**config.mk**
```make
export PLATFORM = ihp-sg13g2
export DESIGN_NAME = ps2_key_encoder
export DESIGN_NICKNAME = d
export VERILOG_FILES = /design/src/rtl/ps2_pkg.sv /design/src/rtl/ps2_frame_rx.sv /design/src/rtl/ps2_key_encoder.sv
export SDC_FILE = /design/constraint.sdc
export NUM_CORES = 1
export LEC_CHECK = 0
export BUFFER_PORTS_ARGS = -buffer_cell sg13g2_buf_2
export CORE_MARGIN = 20
export CORE_UTILIZATION = 55
export DETAILED_ROUTE_END_ITERATION = 16
export GPL_TIMING_DRIVEN = 0
export PLACE_DENSITY = 0.87
export SLEW_MARGIN = 20
export SYNTH_ARGS = -nofsm -noshare
export SYNTH_HDL_FRONTEND = slang
export SYNTH_SLANG_ARGS = --single-unit
```
**constraint.sdc**
```tcl
create_clock -name clk_sys -period 2.3 [get_ports clk_sys]
set_input_delay 0.345 -clock clk_sys [delete_from_list [all_inputs] [get_ports clk_sys]]
set_output_delay 0.345 -clock clk_sys [all_outputs]
set_load 0.05 [all_outputs]
```
**src/rtl/ps2_pkg.sv**
```systemverilog
// Shared constants, FSM state type and helpers for the PS/2 key encoder.
package ps2_pkg;

    localparam logic [7:0] PS2_EXT    = 8'hE0;
    localparam logic [7:0] PS2_REL    = 8'hF0;
    localparam logic [7:0] PS2_PAUSE  = 8'hE1;
    localparam logic [7:0] PAUSE_CODE = 8'h77;
    localparam logic [2:0] PAUSE_SKIP = 3'd7;

    localparam int unsigned KEY_W   = 11;
    localparam int unsigned KEY_TOG = 10;
    localparam int unsigned KEY_PRS = 9;
    localparam int unsigned KEY_EXT = 8;

    typedef enum logic [2:0] {
        IDLE,
        EXT,
        REL,
        EXTREL,
        SKIP
    } kfsm_t;

    // Odd parity holds when data plus parity bit contain an odd number of ones.
    function automatic logic odd_parity_ok(input logic [8:0] bits);
        return ^bits;
    endfunction

endpackage

```
**src/rtl/ps2_frame_rx.sv**
```systemverilog
// PS/2 line receiver: synchronise, deglitch, deserialise one 11-bit frame,
// check start/parity/stop and abandon frames that stall mid-way.
module ps2_frame_rx
    import ps2_pkg::*;
#(
    parameter int unsigned FILTER_LEN  = 8,
    parameter int unsigned TIMEOUT_CYC = 8000
) (
    input  logic       clk_sys,
    input  logic       reset_n,
    input  logic       ps2_clk,
    input  logic       ps2_data,
    output logic       byte_valid,
    output logic [7:0] data_byte,
    output logic       frame_bad
);

    localparam int unsigned FW = $clog2(FILTER_LEN + 1);
    localparam int unsigned TW = $clog2(TIMEOUT_CYC + 1);
    localparam int unsigned NBITS = 10;

    // Index 0 is the clock line, index 1 the data line.
    logic [1:0]    sync_a;
    logic [1:0]    sync_b;
    logic [1:0]    filt;
    logic [FW-1:0] fcnt [2];
    logic          clk_prev;

    logic [3:0]    bit_cnt;
    logic [9:0]    shreg;
    logic [TW-1:0] tcnt;

    logic fall_c;
    logic frame_done_c;
    logic frame_good_c;
    logic timeout_c;

    // Two-flop synchroniser followed by a hold-for-FILTER_LEN-samples filter per line.
    always_ff @(posedge clk_sys or negedge reset_n) begin
        if (!reset_n) begin
            sync_a   <= '1;
            sync_b   <= '1;
            filt     <= '1;
            clk_prev <= 1'b1;
            for (int i = 0; i < 2; i++) begin
                fcnt[i] <= '0;
            end
        end else begin
            sync_a   <= {ps2_data, ps2_clk};
            sync_b   <= sync_a;
            clk_prev <= filt[0];
            for (int i = 0; i < 2; i++) begin
                if (sync_b[i] == filt[i]) begin
                    fcnt[i] <= '0;
                end else if (fcnt[i] == FW'(FILTER_LEN - 1)) begin
                    filt[i] <= sync_b[i];
                    fcnt[i] <= '0;
                end else begin
                    fcnt[i] <= fcnt[i] + FW'(1);
                end
            end
        end
    end

    assign fall_c       = clk_prev & ~filt[0];
    assign frame_done_c = fall_c && (bit_cnt == 4'(NBITS));
    assign frame_good_c = !shreg[0] && filt[1] && odd_parity_ok(shreg[9:1]);
    assign timeout_c    = !fall_c && (bit_cnt != '0) && (tcnt == TW'(TIMEOUT_CYC - 1));

    // Shift in bits on each filtered clock fall; the stop bit is taken live from the line.
    always_ff @(posedge clk_sys or negedge reset_n) begin
        if (!reset_n) begin
            bit_cnt    <= '0;
            shreg      <= '0;
            tcnt       <= '0;
            byte_valid <= 1'b0;
            frame_bad  <= 1'b0;
            data_byte  <= '0;
        end else begin
            byte_valid <= frame_done_c & frame_good_c;
            frame_bad  <= (frame_done_c & ~frame_good_c) | timeout_c;
            if (fall_c) begin
                tcnt <= '0;
                if (frame_done_c) begin
                    bit_cnt   <= '0;
                    data_byte <= shreg[8:1];
                end else begin
                    shreg   <= {filt[1], shreg[9:1]};
                    bit_cnt <= bit_cnt + 4'd1;
                end
            end else if (timeout_c) begin
                bit_cnt <= '0;
                tcnt    <= '0;
            end else if (bit_cnt != '0) begin
                tcnt <= tcnt + TW'(1);
            end
        end
    end

endmodule

```
**src/rtl/ps2_key_encoder.sv**
```systemverilog
// PS/2 keyboard to ps2_key[10:0] event bus: folds E0/F0/E1 prefixes into one
// toggle-flagged make/break event and counts discarded frames.
module ps2_key_encoder
    import ps2_pkg::*;
#(
    parameter int unsigned FILTER_LEN  = 8,
    parameter int unsigned TIMEOUT_CYC = 8000
) (
    input  logic             clk_sys,
    input  logic             reset_n,
    input  logic             ps2_clk,
    input  logic             ps2_data,
    output logic [KEY_W-1:0] ps2_key,
    output logic             key_strobe,
    output logic             frame_err,
    output logic [7:0]       err_count
);

    logic       byte_valid;
    logic [7:0] rx_byte;
    logic       frame_bad;

    ps2_frame_rx #(
        .FILTER_LEN (FILTER_LEN),
        .TIMEOUT_CYC(TIMEOUT_CYC)
    ) u_rx (
        .clk_sys   (clk_sys),
        .reset_n   (reset_n),
        .ps2_clk   (ps2_clk),
        .ps2_data  (ps2_data),
        .byte_valid(byte_valid),
        .data_byte (rx_byte),
        .frame_bad (frame_bad)
    );

    kfsm_t            state;
    kfsm_t            state_d;
    logic [2:0]       skip_cnt;
    logic [2:0]       skip_d;
    logic [KEY_W-1:0] key_d;
    logic             strobe_d;
    logic             err_d;
    logic [7:0]       count_d;

    logic       emit_c;
    logic       emit_ext;
    logic       emit_prs;
    logic [7:0] emit_code;

    always_ff @(posedge clk_sys or negedge reset_n) begin
        if (!reset_n) begin
            state      <= IDLE;
            skip_cnt   <= '0;
            ps2_key    <= '0;
            key_strobe <= 1'b0;
            frame_err  <= 1'b0;
            err_count  <= '0;
        end else begin
            state      <= state_d;
            skip_cnt   <= skip_d;
            ps2_key    <= key_d;
            key_strobe <= strobe_d;
            frame_err  <= err_d;
            err_count  <= count_d;
        end
    end

    // Prefix folding; a bad frame abandons any prefix in progress.
    always_comb begin
        state_d   = state;
        skip_d    = skip_cnt;
        key_d     = ps2_key;
        strobe_d  = 1'b0;
        err_d     = frame_bad;
        count_d   = err_count;
        emit_c    = 1'b0;
        emit_ext  = 1'b0;
        emit_prs  = 1'b1;
        emit_code = rx_byte;

        if (frame_bad) begin
            state_d = IDLE;
            if (err_count != 8'hFF) begin
                count_d = err_count + 8'd1;
            end
        end else if (byte_valid) begin
            unique case (state)
                IDLE: begin
                    if (rx_byte == PS2_EXT) begin
                        state_d = EXT;
                    end else if (rx_byte == PS2_REL) begin
                        state_d = REL;
                    end else if (rx_byte == PS2_PAUSE) begin
                        state_d = SKIP;
                        skip_d  = PAUSE_SKIP;
                    end else begin
                        emit_c = 1'b1;
                    end
                end
                EXT: begin
                    if (rx_byte == PS2_REL) begin
                        state_d = EXTREL;
                    end else begin
                        emit_c   = 1'b1;
                        emit_ext = 1'b1;
                    end
                end
                REL: begin
                    emit_c   = 1'b1;
                    emit_prs = 1'b0;
                end
                EXTREL: begin
                    emit_c   = 1'b1;
                    emit_ext = 1'b1;
                    emit_prs = 1'b0;
                end
                SKIP: begin
                    skip_d = skip_cnt - 3'd1;
                    if (skip_cnt == 3'd1) begin
                        emit_c    = 1'b1;
                        emit_ext  = 1'b1;
                        emit_code = PAUSE_CODE;
                    end
                end
                default: state_d = IDLE;
            endcase
        end

        if (emit_c) begin
            key_d[KEY_TOG] = ~ps2_key[KEY_TOG];
            key_d[KEY_PRS] = emit_prs;
            key_d[KEY_EXT] = emit_ext;
            key_d[7:0]     = emit_code;
            strobe_d       = 1'b1;
            state_d        = IDLE;
        end
    end

endmodule

```
==> results of run 1 <==
-- cell families after synthesis --
logic type | Yosys count
mux | 20
buf+inv | 24
simple gates | 134
xor+xnor | 31
compound gates | 42
flops | 79
-- worst max-delay path: cells and delay by family (launching register included) --
family | cells | cell delay [ps]
compound gates | 2 | 210
buf+inv | 2 | 280
simple gates | 3 | 600
flops | 1 | 220
-- Yosys cell counts (all sizes together), types with 3 or more instances --
| library cell | instances | area, um^2 |
|---|---|---|
| a21oi | 19 | 178 |
| dfrbpq | 79 | 3870 |
| mux2 | 20 | 363 |
| nand2b | 10 | 90.7 |
| and2 | 4 | 36.3 |
| nand3 | 15 | 136 |
| nor4 | 4 | 76.2 |
| nand2 | 26 | 189 |
| a22oi | 4 | 43.4 |
| xor2 | 12 | 174 |
| inv | 18 | 98.0 |
| nand4 | 6 | 65.3 |
| nor2b | 11 | 99.8 |
| buf | 6 | 59.9 |
| o21ai | 16 | 145 |
| nand3b | 3 | 38.1 |
| nor3 | 17 | 161 |
| nor2 | 32 | 236 |
| xnor2 | 19 | 276 |
-- registers in the layout (all words and copies together), names as in the netlist, 4 cells and up --
signal          flops
u_rx.fcnt           8
u_rx.bit_cnt        4
u_rx.shreg         10
u_rx.tcnt          13
u_rx.data_byte      8
err_count           8
ps2_key            11
-- area by class of cell --
type	instances	area, um^2	area share, %
multi-input cells	227	2420	33.4
inverters	18	98.0	1.36
clock buffers	17	392	5.42
repair buffers	47	385	5.32
plain buffers	6	59.9	0.829
clock inverters	1	5.44	0.0753
flip-flops and latches	79	3870	53.6
-- placed cells by master (no fill, tap or decap) --
| cell | count |
|---|---|
| nor4_2 | 3 |
| and3_1 | 2 |
| a21o_1 | 2 |
| xnor2_1 | 19 |
| and2_1 | 4 |
| buf_4 | 3 |
| inv_1 | 19 |
| mux2_1 | 20 |
| a21oi_1 | 18 |
| a221oi_1 | 1 |
| nand4_1 | 6 |
| buf_2 | 25 |
| dfrbpq_1 | 79 |
| buf_8 | 16 |
| nand2_1 | 26 |
| a21oi_2 | 1 |
| xor2_1 | 12 |
| nor3_1 | 16 |
| nor2_2 | 1 |
| o21ai_1 | 16 |
| or3_1 | 2 |
| buf_1 | 26 |
| nor2b_1 | 11 |
| or2_1 | 2 |
| nor2_1 | 31 |
| a22oi_1 | 4 |
| nand3b_1 | 3 |
| nor3_2 | 1 |
| nand3_1 | 15 |
| nand2b_1 | 10 |
| nor4_1 | 1 |
-- worst min path at each step --
| stage | to | slack (ps) | start |
|---|---|---|---|
| 6_report | u_rx.sync_a[1] | 110 | ps2_data |
| 5_1_grt | u_rx.sync_a[1] | 90 | ps2_data |
| 4_1_cts | u_rx.sync_a[1] | 110 | ps2_data |
| 3_5_place_dp | u_rx.sync_b[1] | 190 | u_rx.sync_a[1] |
| 3_3_place_gp | u_rx.sync_b[1] | 180 | u_rx.sync_a[1] |
| 2_1_floorplan | u_rx.sync_b[0] | 180 | u_rx.sync_a[0] |
-- power by group through the flow --
| stage | sequential, W | clock [W] | combinational (W) |
|---|---|---|---|
| 2_1_floorplan | 0.00219 | 0 | 0.000343 |
| 3_3_place_gp | 0.00220 | 0 | 0.000403 |
| 3_5_place_dp | 0.00221 | 0 | 0.000439 |
| 4_1_cts | 0.00219 | 0.000873 | 0.000439 |
| 5_1_grt | 0.00221 | 0.000927 | 0.000481 |
| 6_report | 0.00219 | 0.000863 | 0.000438 |
-- routing by layer --
layer   wire, um  vias up  track usage [%]
Metal1         -     1318                -
Metal2      5130     1083             16.0
Metal3      3620       44             8.48
Metal4       171        0                0
Metal5         0        -                0
-- metrics by stage --
stage | cell area (um^2) | setup WS (ps) | util, % | power, W
floorplan | 6440 | 1250 | - | 0.00253
global placement | 6660 | 780 | 60.4 | 0.00261
detailed placement | 6830 | 869 | 62.0 | 0.00265
CTS | 7230 | 851 | 65.6 | 0.00350
global route | 7230 | 716 | 65.6 | 0.00361
finish | 7230 | 853 | 65.6 | 0.00349
==> impl_metrics.csv, run 1 <==
group,metric,value,unit
worst_setup_path,crit_required,2510,ps
worst_setup_path,r2r_cells,7,
yosys,synth_xor_xnor_area_share,6.98,%
die,start_util,58.5,%
outcome,status,"complete, but fails checks",
yosys,synth_mux_area_share,5.63,%
route,wl,8.92,mm
clocking,clk_pin_slew_worst_paths,30,ps
sta,rsz0062_at_grt,"no",
yosys,yosysUniqueCellTypes,30,
place,dp_cells,377,
global_routing,grt_max_degree,17,
outcome,failed_checks,"fanout limit",
sta,worst_slew_pin_slew,277,ps
power,internal-power,0.00283,W
power,pwr-share-comb,12.5,%
worst_setup_path,critical_path_arrival,1650,ps
worst_setup_path,cp_slowest_stage_delay,250,ps
sta,slew_headroom,88.9,%
route,drc,0,
global_routing,antenna_found_initial,0,
route,detail-route-antenna-nets,0,
sta,timing.final.crit_share,62.9,%
yosys,synth_compound_area_share,6.30,%
die,tap_cells,0,
sta,hold_slack,114,ps
sta,final-hold-violation-count,0,
clocking,ctsHtreeMaxLevel,4,
clocking,cts_resized,0,
worst_setup_path,crit_path_end,"u_rx.bit_cnt[1]",
yosys,synth_comb_area_leader,"simple AND/OR/NAND/NOR gates",
route,wl_per_cell,22.6,um
clocking,clkLatencyLatePin,330,ps
sta,setup_viol,0,
layout,layoutNonFillerInstCount,395,
layout,nets,400,
sta,min_period,1450,ps
power,p_per_area,483,nW/um^2
clocking,postCtsSetupRepairBufs,0,
power,swShare,18.9,%
power,ir_worst_vdd,0.00281,V
worst_setup_path,endpoint_kind,"register",
die,dieArea,22000,um^2
sta,finalSetupTns,0,ps
worst_setup_path,crit_fanout,8,
sta,fmax,0.691,GHz
sta,drv_slew,0,
worst_setup_path,slowest_stage,"nor3_1",
power,seq_power_share,62.8,%
min_path,hp-class,"input pin to register",
min_path,whs_path_depth,2,
layout,nFillCells,515,
die,fp-row-count,27,
worst_setup_path,path_cells,"nand4_1 > nor3_1 > nand2b_1 > o21ai_1 > buf_4 > buf_1 > a21oi_1",
sta,worst_clock_skew,4.61,ps
clocking,cts_made_buffers,17,
global_routing,grt_pass1_wl,14.8,mm
yosys,synth_area,6440,um^2
yosys,synth_flop_cell,"dfrbpq_1",
clocking,cts_buffer_depth,2,
power,p_leak,282,nW
yosys,synth.avg_cell_area,19.5,um^2
worst_setup_path,r2r-end,"u_rx.bit_cnt[1]",
worst_setup_path,regToRegSetupSlack,850,ps
place,gp_congestion,0.471,
layout,drive_above_1_share,12.7,%
global_routing,grt-ovfl-total,0,
clocking,cts.sinks,79,
global_routing,gr-usage-all-layers,5.89,%
yosys,ys_warn_count,1,
worst_setup_path,reg2reg_from,"u_rx.tcnt[3]",
die,pin_count,25,
clocking,holdBufCountCts,0,
worst_setup_path,startpoint_type,"register",
route,vias,2445,
route,vias_per_cell,6.19,
run,cap_violations,0,
yosys,ys_seq_area_share,60.1,%
place,io_buffers,24,
die,die_h,148,um
yosys,synth-simple-area-share,18.6,%
global_routing,grt_pass1_vias,2452,
die,dieWidth,148,um
die,coreArea,11000,um^2
yosys,synth-seq-cells,79,
power,power_switching,0.000661,W
place,dp.final_hpwl,6.59,mm
power,clkPwrFrac,24.7,%
route,drt_iter0_markers,153,
yosys,syn_nets,334,
layout,n_antenna_cell,0,
layout,area_delta_synth_final,12.1,%
sta,drv_fanout,1,
yosys,syn_inst,330,
clocking,root_buffer,"buf_4",
worst_setup_path,critPathKind,"register to register",
route,first_pass_iters,4,
clocking,tritoncts,"done",
worst_setup_path,startpoint,"u_rx.tcnt[3]",
Power figures use the tool's default switching activity.
==> inputs of run 2 (changes only) <==
Settings changed: CORE_UTILIZATION 55 to 53.
Clock period 2.3 ns to 1.2 ns, I/O delays scaled along.
==> run 2 against run 1 <==
Compared with the run above:
- the run still ends with fanout limit unresolved
- first-iteration DRC count rose by 8.5%
- cell area increased by 4.2%
- count of clock-buffer cells in the layout stayed put
- largest cell class unchanged
- routed wire length rose by 7.1%
- sequential cell count stayed put
- non-clock buffer count up 28
- maximum frequency grew 25%
- via count rose by 7.2%
==> impl_metrics.csv, run 2 (synthesis results as in run 1) <==
group,metric,value,unit
place,io_buffers,24,
worst_setup_path,critical_path_arrival,1370,ps
route,drc,0,
worst_setup_path,crit_fanout,8,
die,die_h,150,um
clocking,cts_buffer_depth,2,
worst_setup_path,critPathTopFamily,"buffers and inverters",
layout,n_antenna_cell,0,
clocking,cts_made_buffers,17,
sta,final-hold-violation-count,0,
outcome,status,"complete, but fails checks",
sta,rsz0062_at_grt,"yes",
sta,worst_clock_skew,7.53,ps
die,coreArea,11600,um^2
layout,final_cell_mix,"dfrbpq_1, buf_1, buf_2, nor2_1, nand2_1",
clocking,tritoncts,"done",
min_path,hp-class,"input pin to asynchronous set/reset pin",
sta,setup_slack,38.4,ps
die,pin_count,25,
layout,regMostFlops,"u_rx.tcnt",
worst_setup_path,path_cells,"nand4_1 > buf_4 > nor3_2 > nand2b_1 > o21ai_1 > buf_4 > buf_8 > o21ai_1",
power,p_leak,307,nW
outcome,failed_checks,"fanout limit",
place,pre_cts_slack,-193,ps
die,tap_cells,0,
global_routing,grt_max_degree,17,
sta,finalSetupTns,0,ps
route,first_pass_iters,4,
route,vias,2620,
global_routing,grt-ovfl-total,0,
route,vias_per_cell,6.19,
die,dieWidth,150,um
layout,final-seq-area,3880,um^2
die,dieArea,22600,um^2
sta,slew_headroom,90.2,%
layout,top_regs,"u_rx.tcnt: 13 flops, ps2_key: 11 flops, u_rx.shreg: 10 flops",
global_routing,antenna_found_initial,0,
sta,drv_fanout,1,
die,start_util,55.4,%
power,p_per_area,909,nW/um^2
worst_setup_path,slowest_stage,"dfrbpq_2",
place,dp_cells,376,
layout,area_delta_synth_final,16.8,%
place,gp_congestion,0.463,
sta,min_period,1160,ps
layout,drive_above_1_share,16.8,%
sta,worst_slew_pin_slew,247,ps
global_routing,grt_pass1_wl,15.5,mm
clocking,ctsHtreeMaxLevel,4,
layout,nets,428,
route,wl,9.55,mm
clocking,cts.sinks,79,
route,detail-route-antenna-nets,0,
worst_setup_path,timing.critical_path.buf_inv,3,
sta,hold_slack,177,ps
layout,layout_commonest_cell,"dfrbpq_1",
route,wl_per_cell,22.6,um
global_routing,gr-usage-all-layers,6.06,%
clocking,clkLatencyLatePin,330,ps
clocking,root_buffer,"buf_4",
sta,drv_slew,0,
clocking,clk_pin_slew_worst_paths,30,ps
sta,timing.final.crit_share,96.8,%
worst_setup_path,startpoint_type,"register",
layout,multiInputGateArea,2440,um^2
layout,largest_reg_flops,13,
sta,fmax,0.861,GHz
layout,nFillCells,538,
global_routing,grt_pass1_vias,2654,
worst_setup_path,cp_slowest_stage_delay,200,ps
run,cap_violations,0,
place,dp.final_hpwl,6.72,mm
worst_setup_path,crit_required,1400,ps
sta,setup_viol,0,
worst_setup_path,critPathKind,"register to register",
worst_setup_path,endpoint_kind,"register",
die,fp-row-count,28,
route,drt_iter0_markers,166,
layout,layoutNonFillerInstCount,423,
power,ir_worst_vdd,0.0101,V
run 2: cell types whose count changed in the layout (fill, tap and decap cells not counted), sizes merged:
cell	delta
buf	+26
dlygate4sd3	+2
run 2: power by group:
part	internal [W]	total [W]	switching [W]
Combinational	0.000493	0.000976	0.000483
Sequential	0.00402	0.00421	0.000193
Clock	0.00101	0.00165	0.000648
Total	0.00552	0.00684	0.00132
run 2: timing repair:
action,in CTS,in global routing
setup buffers,7,20
hold buffers,2,0
endpoints found under the hold margin,2,0
pin swaps,4,11
endpoints found under the setup margin,23,33
resized for setup,8,15
run 2: metrics by stage:
stage / power (W) / util [%] / area (um^2)
after detailed placement: 0.00509 / 58.6 / 6820
after CTS: 0.00679 / 63.0 / 7330
after global routing: 0.00711 / 64.7 / 7530
final: 0.00684 / 64.7 / 7530
after global placement: 0.00499 / 57.3 / 6660
after floorplan: 0.00485 / - / 6440
run 2: layer usage:
metal	routed length (um)	part of all wire, %	vias up	global-route usage [%]
Metal1	-	-	1375	-
Metal2	5250	55	1180	16.0
Metal3	3920	41	62	9.10
Metal4	363	3.8	3	0
Metal5	20	0.21	-	0
run 2: cell type report:
class / instances / share of cell area, %
plain buffers: 6 / 0.795
clock buffers: 17 / 5.20
clock inverters: 1 / 0.0723
inverters: 18 / 1.30
multi-input cells: 227 / 32.4
flip-flops and latches: 79 / 51.5
repair buffers: 75 / 8.72
run 2: final timing paths:
kind	start	end	slack [ps]	cells past startpoint
worst max-delay path	u_rx.tcnt[2]	u_rx.bit_cnt[3]	40	8
max in group asynchronous	reset_n	u_rx.data_byte[3]	360	5
worst min-delay path	reset_n	u_rx.tcnt[8]	180	2
worst max register to register	u_rx.tcnt[2]	u_rx.bit_cnt[3]	40	8
worst min register to register	u_rx.sync_a[1]	u_rx.sync_b[1]	190	0
min in group clk_sys	u_rx.sync_a[1]	u_rx.sync_b[1]	190	0
run 2: worst reg2reg max path: cells and delay by family, from the launching register on:
family | cells | stage delay (ps)
buf+inv | 3 | 330
simple gates | 3 | 310
flops | 1 | 200
compound gates | 2 | 190
==> inputs of run 3 (changes only) <==
Settings changed: RECOVER_POWER from default to 100.
==> run 3 against run 2 <==
Compared with the run above:
- the flow still finishes with violations (fanout limit)
- critical path depth did not move
- die area did not move
- worst setup slack improved by 1.7 ps
- critical endpoint unchanged
- cell area fell by 0.53%
- highest routed layer unchanged
- routed wire length fell by 0.45%
- via count fell by 0.46%
- register-to-register slack barely moved
- maximum frequency rose by 0.15%
- sequential power barely moved
- clock skew barely moved
==> impl_metrics.csv, run 3 (synthesis results as in run 1) <==
group,metric,value,unit
outcome,status,"complete, but fails checks",
outcome,failed_checks,"fanout limit",
route,wl_metal3,3.89,mm
place,place_area,6820,um^2
place,gp_congestion,0.463,
die,tap_cells,0,
worst_setup_path,cp_slowest_stage_delay,200,ps
sta,final-hold-violation-count,0,
clocking,clk_pin_slew_worst_paths,30,ps
die,coreArea,11600,um^2
global_routing,gr-usage-all-layers,6.06,%
sta,setup_slack,40.2,ps
layout,n_antenna_cell,0,
place,pre_cts_slack,-193,ps
global_routing,grt_max_degree,17,
worst_setup_path,regToRegSetupSlack,40,ps
layout,top_regs,"u_rx.tcnt: 13 flops, ps2_key: 11 flops, u_rx.shreg: 10 flops",
sta,timing.final.crit_share,96.7,%
die,pin_count,25,
layout,largest_reg_flops,13,
sta,fmax,0.862,GHz
worst_setup_path,critPathKind,"register to register",
place,dp.final_hpwl,6.72,mm
route,vias_per_cell,6.17,
clocking,cts_buffer_depth,2,
die,fp-row-count,28,
clocking,clkLatencyLatePin,330,ps
layout,layout_commonest_cell,"dfrbpq_1",
global_routing,grt_pass1_wl,15.5,mm
layout,multiInputGateArea,2440,um^2
sta,worst_slew_pin_slew,241,ps
power,p_leak,307,nW
worst_setup_path,critical_path_arrival,1360,ps
route,detail-route-antenna-nets,0,
sta,finalSetupTns,0,ps
route,wl_metal2,5.26,mm
layout,drive_above_1_share,11.6,%
layout,final_util,64.4,%
worst_setup_path,startpoint,"u_rx.tcnt[2]",
route,wl_per_cell,22.5,um
layout,final_cell_mix,"dfrbpq_1, buf_1, nor2_1, nand2_1, mux2_1",
run,cap_violations,0,
layout,area_delta_synth_final,16.2,%
global_routing,antenna_found_initial,0,
worst_setup_path,reg2reg_from,"u_rx.tcnt[2]",
power,ir_worst_vdd,0.0101,V
worst_setup_path,r2r_cells,8,
place,dp_cells,376,
clocking,ctsHtreeMaxLevel,4,
clocking,tritoncts,"done",
power,p_per_area,913,nW/um^2
layout,layoutNonFillerInstCount,423,
global_routing,grt-ovfl-total,0,
die,start_util,55.4,%
worst_setup_path,timing.critical_path.buf_inv,3,
min_path,hp-class,"input pin to asynchronous set/reset pin",
route,drt_iter0_markers,165,
sta,min_period,1160,ps
worst_setup_path,slowest_stage,"dfrbpq_2",
worst_setup_path,startpoint_type,"register",
worst_setup_path,r2r-end,"u_rx.bit_cnt[3]",
layout,final-seq-area,3880,um^2
clocking,cts_made_buffers,17,
die,die_h,150,um
clocking,root_buffer,"buf_4",
sta,drv_slew,0,
sta,slew_headroom,90.4,%
route,wl_metal4,336,um
clocking,cts.sinks,79,
route,vias,2608,
route,first_pass_iters,4,
layout,nets,428,
sta,worst_clock_skew,7.50,ps
sta,drv_fanout,1,
sta,setup_viol,0,
worst_setup_path,path_cells,"nand4_1 > buf_4 > nor3_2 > nand2b_1 > o21ai_1 > buf_4 > buf_8 > o21ai_1",
route,wl,9.51,mm
sta,rsz0062_at_grt,"yes",
worst_setup_path,crit_required,1400,ps
global_routing,grt_pass1_vias,2654,
worst_setup_path,endpoint_kind,"register",
worst_setup_path,critPathTopFamily,"buffers and inverters",
layout,fin_area,7490,um^2
layout,regMostFlops,"u_rx.tcnt",
worst_setup_path,crit_fanout,8,
layout,nFillCells,548,
route,drc,0,
die,dieWidth,150,um
die,dieArea,22600,um^2
place,io_buffers,24,
## run 3: stage by stage
stage	total power (W)	hold slack [ps]
after floorplan	0.00485	184
after global placement	0.00499	184
after detailed placement	0.00509	184
after CTS	0.00679	177
after global routing	0.00711	200
final	0.00684	191
## run 3: area by class of cell
class | instances | area share [%]
buffer | 6 | 0.799
clock buffer | 17 | 5.23
clock inverter | 1 | 0.0727
inverter | 18 | 1.31
multi-input combinational | 227 | 32.5
sequential | 79 | 51.8
timing repair buffer | 75 | 8.24
## run 3: worst reg2reg max path, delay by kind of cell, from the launching register on
kind	cells	stage delay (ps)
flops	1	200
buf+inv	3	330
compound gates	2	190
simple gates	3	310
## run 3: worst max-delay path by stage
stage | endpoint | slack, ps | cells past startpoint
final | u_rx.bit_cnt[3] | 40 | 8
after detailed placement | u_rx.bit_cnt[1] | -190 | 7
after global placement | ps2_key[1] | -160 | 1
after floorplan | err_count[5] | 150 | 5
after global routing | u_rx.bit_cnt[3] | -70 | 8
after CTS | u_rx.shreg[8] | 3 | 5
## run 3: report_power, final
part / total (W) / switching [W] / internal (W)
combinational: 0.000976 / 0.000483 / 0.000493
sequential: 0.00421 / 0.000191 / 0.00402
clock: 0.00165 / 0.000646 / 0.00101
total: 0.00684 / 0.00132 / 0.00552
## run 3: repair_timing
action / CTS / global route
setup buffers: 7 / 20
hold buffers: 2 / 0
cloned: 0 / 0
endpoints found under the setup margin: 23 / 33
resized for setup: 8 / 15
pin swaps: 4 / 11
endpoints found under the hold margin: 2 / 0
## run 3: layer usage
metal	vias up	global-route usage [%]	share of wire, %
Metal5	-	0	0.21
Metal4	3	0	3.5
Metal3	57	9.10	41
Metal2	1176	16.0	55
Metal1	1372	-	-
